File: src/rtl/mmu_pkg.sv
// Shared constants and types for the MMU front-end feeder.
// The row type packs lane 0 in the least-significant element.
package mmu_pkg;

  localparam int bit_width = 8;
  localparam int acc_width = 32;
  localparam int size      = 4;
  localparam int CNT_W     = (size > 1) ? $clog2(size) : 1;

  typedef enum logic [1:0] {
    IDLE,
    LOAD_WT,
    STREAM,
    DRAIN
  } feeder_state_t;

  typedef logic [size-1:0][bit_width-1:0] row_t;
  typedef logic [bit_width:0]             lane_word_t;

  // {valid, data}; a bubble always carries a zero element so idle lanes read 0
  function automatic lane_word_t pack_lane(input logic vld, input logic [bit_width-1:0] data);
    return {vld, (vld ? data : {bit_width{1'b0}})};
  endfunction

endpackage

File: src/rtl/mmu_feeder_skew_line.sv
// Fixed-depth delay line for one skew lane; valid and data shift as one word.
// Depth 1 is a plain output register.
module skew_line #(
  parameter int DEPTH = 1,
  parameter int WIDTH = 9
) (
  input  logic             clk,
  input  logic             reset,
  input  logic [WIDTH-1:0] i_d,
  output logic [WIDTH-1:0] o_q
);

  logic [WIDTH-1:0] r_stage [DEPTH];

  always_ff @(posedge clk or negedge reset) begin
    if (!reset) begin
      for (int k = 0; k < DEPTH; k++) begin
        r_stage[k] <= '0;
      end
    end else begin
      r_stage[0] <= i_d;
      for (int k = 1; k < DEPTH; k++) begin
        r_stage[k] <= r_stage[k-1];
      end
    end
  end

  assign o_q = r_stage[DEPTH-1];

endmodule

File: src/rtl/mmu_feeder.sv
// Input-side sequencer for the weight-stationary MMU: loads a weight tile,
// then streams diagonally skewed activation rows and drains the skew network.
module mmu_feeder
  import mmu_pkg::*;
(
  input  logic                           clk,
  input  logic                           reset,
  input  logic                           wt_valid,
  output logic                           wt_ready,
  input  logic [size-1:0][bit_width-1:0] wt_row,
  input  logic                           act_valid,
  output logic                           act_ready,
  input  logic [size-1:0][bit_width-1:0] act_row,
  input  logic                           act_last,
  output logic                           control,
  output logic [size-1:0][bit_width-1:0] wt_arr,
  output logic [size-1:0][bit_width-1:0] data_arr,
  output logic [size-1:0]                lane_valid,
  output logic                           busy,
  output logic                           done
);

  feeder_state_t    r_state;
  logic [CNT_W-1:0] r_wt_cnt;
  logic [CNT_W-1:0] r_drain_cnt;
  logic             r_control;
  row_t             r_wt_arr;
  logic             r_wt_ready;
  logic             r_act_ready;
  logic             r_busy;
  logic             r_done;

  logic       w_wt_acc;
  logic       w_act_acc;
  lane_word_t w_lane_in  [size];
  lane_word_t w_lane_out [size];

  assign w_wt_acc  = wt_valid  & r_wt_ready;
  assign w_act_acc = act_valid & r_act_ready;

  // Handshake readiness is registered with the state so the ready outputs
  // never depend combinationally on the valid inputs.
  always_ff @(posedge clk or negedge reset) begin
    if (!reset) begin
      r_state     <= IDLE;
      r_wt_cnt    <= '0;
      r_drain_cnt <= '0;
      r_control   <= 1'b0;
      r_wt_arr    <= '0;
      r_wt_ready  <= 1'b0;
      r_act_ready <= 1'b0;
      r_busy      <= 1'b0;
      r_done      <= 1'b0;
    end else begin
      r_control <= 1'b0;
      r_done    <= 1'b0;
      case (r_state)
        IDLE: begin
          if (wt_valid) begin
            r_state    <= LOAD_WT;
            r_wt_ready <= 1'b1;
            r_busy     <= 1'b1;
            r_wt_cnt   <= '0;
          end
        end
        LOAD_WT: begin
          if (w_wt_acc) begin
            r_control <= 1'b1;
            r_wt_arr  <= wt_row;
            if (r_wt_cnt == CNT_W'(size - 1)) begin
              r_state     <= STREAM;
              r_wt_ready  <= 1'b0;
              r_act_ready <= 1'b1;
            end else begin
              r_wt_cnt <= r_wt_cnt + CNT_W'(1);
            end
          end
        end
        STREAM: begin
          if (w_act_acc && act_last) begin
            r_state     <= DRAIN;
            r_act_ready <= 1'b0;
            r_drain_cnt <= '0;
          end
        end
        DRAIN: begin
          // done lines up with the last lane of the final row leaving the skew
          if (r_drain_cnt == CNT_W'(size - 2)) begin
            r_state <= IDLE;
            r_busy  <= 1'b0;
            r_done  <= 1'b1;
          end else begin
            r_drain_cnt <= r_drain_cnt + CNT_W'(1);
          end
        end
        default: begin
          r_state     <= IDLE;
          r_wt_ready  <= 1'b0;
          r_act_ready <= 1'b0;
          r_busy      <= 1'b0;
        end
      endcase
    end
  end

  always_comb begin
    for (int j = 0; j < size; j++) begin
      w_lane_in[j] = pack_lane(w_act_acc, act_row[j]);
    end
  end

  // Lane j sits behind j+1 registers, producing the diagonal wavefront.
  for (genvar j = 0; j < size; j++) begin : g_lane
    skew_line #(
      .DEPTH(j + 1),
      .WIDTH(bit_width + 1)
    ) u_skew (
      .clk   (clk),
      .reset (reset),
      .i_d   (w_lane_in[j]),
      .o_q   (w_lane_out[j])
    );
    assign data_arr[j]   = w_lane_out[j][bit_width-1:0];
    assign lane_valid[j] = w_lane_out[j][bit_width];
  end

  assign control   = r_control;
  assign wt_arr    = r_wt_arr;
  assign wt_ready  = r_wt_ready;
  assign act_ready = r_act_ready;
  assign busy      = r_busy;
  assign done      = r_done;

endmodule

File: config.mk
export PLATFORM = asap7
export DESIGN_NAME = mmu_feeder
export DESIGN_NICKNAME = d
export VERILOG_FILES = /design/src/rtl/mmu_pkg.sv /design/src/rtl/mmu_feeder_skew_line.sv /design/src/rtl/mmu_feeder.sv
export SDC_FILE = /design/constraint.sdc
export NUM_CORES = 1
export LEC_CHECK = 0
export BUFFER_PORTS_ARGS = -buffer_cell BUFx2_ASAP7_75t_R
export CORE_ASPECT_RATIO = 0.8
export CORE_MARGIN = 0.75
export CORE_UTILIZATION = 58
export CORNER = TC
export CTS_CLUSTER_SIZE = 14
export DETAILED_ROUTE_END_ITERATION = 16
export PLACE_DENSITY = 0.87
export SLEW_MARGIN = 5
export SYNTH_ARGS = -nofsm -noshare
export SYNTH_HDL_FRONTEND = slang
export SYNTH_SLANG_ARGS = --single-unit
File: constraint.sdc
# times in ps, capacitances in fF
create_clock -name clk -period 440 [get_ports clk]
set_input_delay 66 -clock clk [delete_from_list [all_inputs] [get_ports clk]]
set_output_delay 66 -clock clk [all_outputs]
set_load 0.5 [all_outputs]
==> results of run 1 <==
==> worst paths after layout <==
path,from,to,slack (ps),cells past startpoint
max,act_ready,act_ready,88,3
min,reset,busy,-2,1
max reg2reg,r_state[1],wt_arr[24],165,5
min reg2reg,g_lane[1].u_skew.r_stage[10],g_lane[1].u_skew.o_q[1],42,1
max in group asynchronous,reset,g_lane[2].u_skew.r_stage[19],321,2
min in group clk,wt_row[10],wt_arr[10],6,2
==> report_power, final <==
group	switching (uW)	internal, uW	total [uW]	leakage (uW)
combinational	136	160	296	0.0321
sequential	34.4	344	379	0.0192
clock	135	215	350	0.00730
==> cells by family (layout without fill, tap and decap cells) <==
group | Yosys count | in the layout | synth area share
buffers and inverters | 172 | 346 | 0.134
AND/OR/NAND/NOR | 84 | 84 | 0.108
other | 1 | 127 | 0.000633
flip-flops | 127 | 127 | 0.697
AO/OA/AOI/OAI | 44 | 44 | 0.0608
==> metal layers <==
metal / GRT usage / vias up / routed length, um
M1: - / 1664 / -
M2: 0.179 / 2303 / 349
M3: 0.209 / 318 / 653
M4: 0.0439 / 110 / 114
M5: 0.0534 / 0 / 80
M6: 0 / 0 / 0
M7: 0 / - / 0
==> worst reg2reg max path: stages (launching register included) <==
cell and delay [ps]:
DFFASRHQNx1 88, NAND2x2 33, OR3x2 28, BUFx3 43, OR2x2 41, OA21x2 21
==> area by class of cell <==
cell class                      instances  area, um2  share of cell area
Clock inverter                          7      0.583             0.00635
Timing Repair Buffer                  185       13.6               0.148
Inverter                              129       5.67              0.0618
Tie cell                              127       5.55              0.0605
Sequential cell                       127       48.1               0.524
Multi-Input combinational cell        128       11.7               0.127
Clock buffer                           25       4.55              0.0495
Tap cell                               70       2.04              0.0222
==> stage by stage <==
step           hold slack [ps]  instances  instance area [um2]  power [uW]
2_1_floorplan             44.8        554                 74.6         597
3_3_place_gp              46.7        726                 83.8         664
3_5_place_dp              47.0        726                 83.8         672
4_1_cts                 0.0212        773                 90.0        1020
5_1_grt                  0.171        798                 91.8        1060
6_report                 -1.74        798                 91.8        1020
==> flip-flops by register name (all words and copies together), names as in the netlist <==
signal	count
g_lane.u_skew.o_q	36
r_wt_cnt	2
r_state	2
wt_arr	32
control	1
wt_ready	1
act_ready	1
g_lane.u_skew.r_stage	48
r_drain_cnt	2
busy	1
done	1
==> layout by cell type, fill, tap and decap left out, types with 3 or more instances in the layout <==
master / count
AND2x2: 29
AND3x1: 37
AO21x1: 30
BUFx10: 19
BUFx2: 183
BUFx3: 4
DFFASRHQNx1: 127
INVx1: 128
INVx3: 4
INVx4: 3
OA21x2: 8
OAI21x1: 3
OR2x2: 6
OR3x1: 4
OR4x1: 3
TIEHIx1: 127
==> repair_timing <==
item | 4_1_cts | 5_1_grt
hold endpoints to repair | 15 | 25
hold buffers | 15 | 25
setup endpoints to repair | 0 | 0
==> impl_metrics.env, run 1 <==
export IMPL_worst_setup_path_end_kind="output pin"
export IMPL_nets=784
export IMPL_maxSlewHeadroom=0.411
export IMPL_rows=35
export IMPL_vias_per_cell=5.51
export IMPL_ys_types=22
export IMPL_initial_core_util=0.602
export IMPL_timing_worst_slew_pin_value_ps=188
export IMPL_yosysSeqAreaShare=0.697
export IMPL_cts_setup_buffers=0
export IMPL_worst_path_max_delay_cell="DFFASRHQNx1"
export IMPL_pin_count=142
export IMPL_syn_area_um2=69.1
export IMPL_antenna_left=0
export IMPL_violations="negative hold slack"
export IMPL_yosysWarnings=1
export IMPL_drc=0
export IMPL_critPathRequiredTime_ps=374
export IMPL_grt_pass1_wl_um=1900
export IMPL_grt_total_usage=0.0976
export IMPL_hold_slack_ps=-1.74
export IMPL_drive_gt1_frac=0.361
export IMPL_synthDominantCellAreaShare=0.697
export IMPL_grt_max_degree=56
export IMPL_clk_path_buf_depth=2
export IMPL_core_area_um2=115
export IMPL_cts_repair_resized=0
export IMPL_leakage_uw=0.0586
export IMPL_worst_path_max_fanout=27
export IMPL_avgSynthCellArea_um2=0.161
export IMPL_grt_overflow=0
export IMPL_crit_type="register to output pin"
export IMPL_synthTopCellsByArea="DFFASRHQNx1, INVx1, AND3x1, AO21x1, BUFx2"
export IMPL_min_period_ps=352
export IMPL_hold_violations=2
export IMPL_cp_top_family="buffers and inverters"
export IMPL_fin_worst_skew_ps=5.25
export IMPL_crit_chain="INVx1, BUFx3, BUFx2"
export IMPL_critPathLaunchType="register"
export IMPL_cap_violations=0
export IMPL_io_buffers=141
export IMPL_finalSetupTns_ps=0
export IMPL_synth_ff_type="DFFASRHQNx1"
export IMPL_period_share=0.799
export IMPL_diodes=0
export IMPL_root_buffer="BUFx4"
export IMPL_setup_ws_ps=88.4
export IMPL_slew_violations=0
export IMPL_synth_area_leader_cell="DFFASRHQNx1"
export IMPL_fmax_mhz=2840
export IMPL_ys_ff_latch=127
export IMPL_cts_tree="done"
export IMPL_first_iter_violations=139
export IMPL_synth_commonest_cells="INVx1, DFFASRHQNx1, AND3x1"
export IMPL_die_y_um=11.3
export IMPL_drt_wirelength_per_cell_um=1.50
export IMPL_rsz0062_at_grt="false"
export IMPL_area_delta_synth_final_pct=32.9
export IMPL_crit_arrival_ps=286
export IMPL_slowest_delay_ps=68
export IMPL_drt_total_wl_um=1200
export IMPL_synthCells=428
export IMPL_finalSetupViolCount=0
export IMPL_dieArea_um2=154
export IMPL_async_reset_ff_frac=1.00
export IMPL_firstDrtPassIters=4
export IMPL_dp_slack_ps=176
export IMPL_cts_buffers=17
export IMPL_worst_path_buf_inv=3
export IMPL_nFillCells=500
export IMPL_via_count=4395
export IMPL_gp_congestion=0.560
export IMPL_status="finished with violations"
export IMPL_peakVddDrop_uv=4080
export IMPL_p_per_area_nw_per_um2=11200
export IMPL_clk_pin_slew_worst_paths_ps=15
export IMPL_final_core_util=0.800
export IMPL_htreeDepth=4
export IMPL_hold_class="primary input to asynchronous set/reset pin"
export IMPL_clk_latency_ps=81
export IMPL_place_hpwl_um=840
export IMPL_die_w_um=13.7
export IMPL_grt_pass1_vias=4348
export IMPL_clock_sinks=127
export IMPL_yosysMostFrequentCell="INVx1"
Power figures use the tool's default switching activity.
==> run 2, diff against run 1 <==
- ABC_AREA: not set -> 1
- CORE_UTILIZATION: 58 -> 49
- PLACE_DENSITY: 0.87 -> 0.78
- clock period: 440 -> 298 ps (I/O delays scaled with it)
==> run 2 against run 1 <==
  * The flow now finishes without violations
  * Worst setup slack lost 73 ps
  * Sequential share of layout area decreased by 4.8 points
  * Area after synthesis grew 4.2%
  * Cell count is 15% higher
  * Synthesized cell count is 4.9% higher
  * Via count increased by 12%
  * Largest cell class unchanged
  * Largest power group is now the clock network
==> impl_metrics.env, run 2 <==
export IMPL_status="finished, final reports clean"
export IMPL_clk_path_buf_depth=2
export IMPL_die_y_um=12.3
export IMPL_min_period_ps=283
export IMPL_cts_setup_buffers=0
export IMPL_die_w_um=15.1
export IMPL_fmax_mhz=3540
export IMPL_hold_slack_ps=4.05
export IMPL_worst_path_max_fanout=30
export IMPL_place_hpwl_um=884
export IMPL_worst_setup_path_end_kind="output pin"
export IMPL_hold_depth=3
export IMPL_firstDrtPassIters=3
export IMPL_cts_buffers=17
export IMPL_clock_sinks=127
export IMPL_layout_cells_most_common="BUFx2"
export IMPL_synth_adder_area_share=0
export IMPL_synthTopCellsByArea="DFFASRHQNx1, INVx1, NOR2x1, AND3x1, AO21x2"
export IMPL_antenna_left=0
export IMPL_rsz0062_at_grt="false"
export IMPL_ys_types=23
export IMPL_peakVddDrop_uv=4460
export IMPL_slew_violations=0
export IMPL_synth_comb_area_leader="buffers and inverters"
export IMPL_yosysSeqAreaShare=0.669
export IMPL_synth_commonest_cells="INVx1, DFFASRHQNx1, NOR2x1"
export IMPL_core_area_um2=142
export IMPL_largest_reg_flops=48
export IMPL_ys_ff_latch=127
export IMPL_gr_usage_m3=0.204
export IMPL_cts_tree="done"
export IMPL_period_share=0.949
export IMPL_crit_arrival_ps=238
export IMPL_crit_chain="INVx2, BUFx6f, BUFx2"
export IMPL_largest_register="g_lane.u_skew.r_stage"
export IMPL_synthCells=449
export IMPL_gp_congestion=0.541
export IMPL_path_depth=3
export IMPL_area_delta_synth_final_pct=40.4
export IMPL_avgSynthCellArea_um2=0.160
export IMPL_io_buffers=141
export IMPL_synth_ff_type="DFFASRHQNx1"
export IMPL_cp_top_family="buffers and inverters"
export IMPL_finalSetupTns_ps=0
export IMPL_dp_slack_ps=50.6
export IMPL_crit_type="register to output pin"
export IMPL_nets=894
export IMPL_worst_path_buf_inv=3
export IMPL_drt_total_wl_um=1340
export IMPL_root_buffer="BUFx4"
export IMPL_htreeDepth=4
export IMPL_synthDominantCellAreaShare=0.669
export IMPL_m4_usage=0.0362
export IMPL_finalSetupViolCount=0
export IMPL_slowest_delay_ps=67
export IMPL_synth_area_leader_cell="DFFASRHQNx1"
export IMPL_maxSlewHeadroom=0.628
export IMPL_clk_pin_slew_worst_paths_ps=13
export IMPL_vias_per_cell=5.39
export IMPL_drc=0
export IMPL_initial_core_util=0.506
export IMPL_diodes=0
export IMPL_dieArea_um2=186
export IMPL_drt_wirelength_per_cell_um=1.46
export IMPL_worst_path_max_delay_cell="DFFASRHQNx1"
export IMPL_leakage_uw=0.0760
export IMPL_final_core_util=0.711
export IMPL_hold_class="primary input to register"
export IMPL_yosys_area_share_simple=0.116
export IMPL_synth_compound_area_frac=0.0727
export IMPL_grt_pass1_vias=4910
export IMPL_pin_count=142
export IMPL_setup_ws_ps=15.2
export IMPL_grt_pass1_wl_um=2180
export IMPL_rows=39
export IMPL_grt_total_usage=0.0918
export IMPL_nFillCells=642
export IMPL_grt_max_degree=52
export IMPL_seq_area_um2=48.1
export IMPL_multi_input_area_um2=13.6
export IMPL_critPathRequiredTime_ps=253
export IMPL_synthXorXnorAreaFrac=0
export IMPL_yosysMostFrequentCell="INVx1"
export IMPL_critPathLaunchType="register"
export IMPL_yosysWarnings=1
export IMPL_clk_latency_ps=81
export IMPL_cap_violations=0
export IMPL_grt_busiest_layer="M3"
export IMPL_m2_usage=0.171
export IMPL_async_reset_ff_frac=1.00
export IMPL_r2r_cells=6
export IMPL_drive_gt1_frac=0.403
export IMPL_mostFrequentLayoutCells="BUFx2, INVx1, DFFASRHQNx1, TIEHIx1, NOR2x1"
export IMPL_timing_worst_slew_pin_value_ps=119
export IMPL_grt_overflow=0
export IMPL_p_per_area_nw_per_um2=9090
export IMPL_hold_violations=0
export IMPL_fin_worst_skew_ps=4.55
export IMPL_syn_area_um2=72.0
export IMPL_first_iter_violations=140
export IMPL_via_count=4923
[run 2: logic make-up (layout without fill, tap and decap cells)]
kind of cell           after synthesis  in the layout
and+or+nand+nor                     93             93
other                                1            127
AOI/OAI and AO/OA                   50             50
DFF                                127            127
buffers and inverters              178            439
[run 2: final timing paths]
check	startpoint	endpoint	slack, ps
worst max-delay path	act_ready	act_ready	15
worst min-delay path	wt_valid	r_wt_cnt[1]	4
worst max register to register	r_state[0]	wt_arr[22]	42
worst min register to register	g_lane[2].u_skew.r_stage[13]	g_lane[2].u_skew.o_q[4]	43
max in group asynchronous	reset	g_lane[2].u_skew.o_q[0]	227
min in group asynchronous	reset	g_lane[0].u_skew.o_q[7]	15
[run 2: metal layers]
metal / routed length (um) / part of all wire / up-vias
M6: 0 / 0 / 0
M7: 0 / 0 / -
M1: - / - / 1889
M4: 108 / 0.081 / 114
M3: 726 / 0.54 / 324
M5: 88 / 0.066 / 0
M2: 413 / 0.31 / 2596
[run 2: final cells by class]
type,count,area share
clock buffer,24,0.0466
clock inverter,6,0.00534
inverter,135,0.0597
multi-input combinational,143,0.134
sequential,127,0.476
tap,78,0.0225
tie,127,0.0549
timing repair buffer,274,0.201
[run 2: metrics by stage]
step	instance area, um2	total power [uW]	instances
floorplan	77.5	339	575
global placement	86.8	366	760
detailed placement	86.8	366	760
CTS	99.7	919	895
global route	101	945	914
finish	101	919	914
[run 2: worst reg2reg max path, stage by stage, from the launching register on]
cell and delay (ps):
DFFASRHQNx1 82, INVx8 18, NAND2x2 16, NOR2x2 24, BUFx3 51, NOR2x1 29, AO21x2 29
[run 2: what timing repair did]
action / in CTS / in global routing
hold buffers: 105 / 19
endpoints found under the hold margin: 91 / 26
resized for setup: 0 / 1
endpoints found under the setup margin: 0 / 1
[run 2: where the power goes]
| group | internal [uW] | total, uW | switching (uW) |
|---|---|---|---|
| sequential | 318 | 318 | 0 |
| combinational | 33.7 | 69.8 | 36.0 |
| clock | 333 | 531 | 199 |
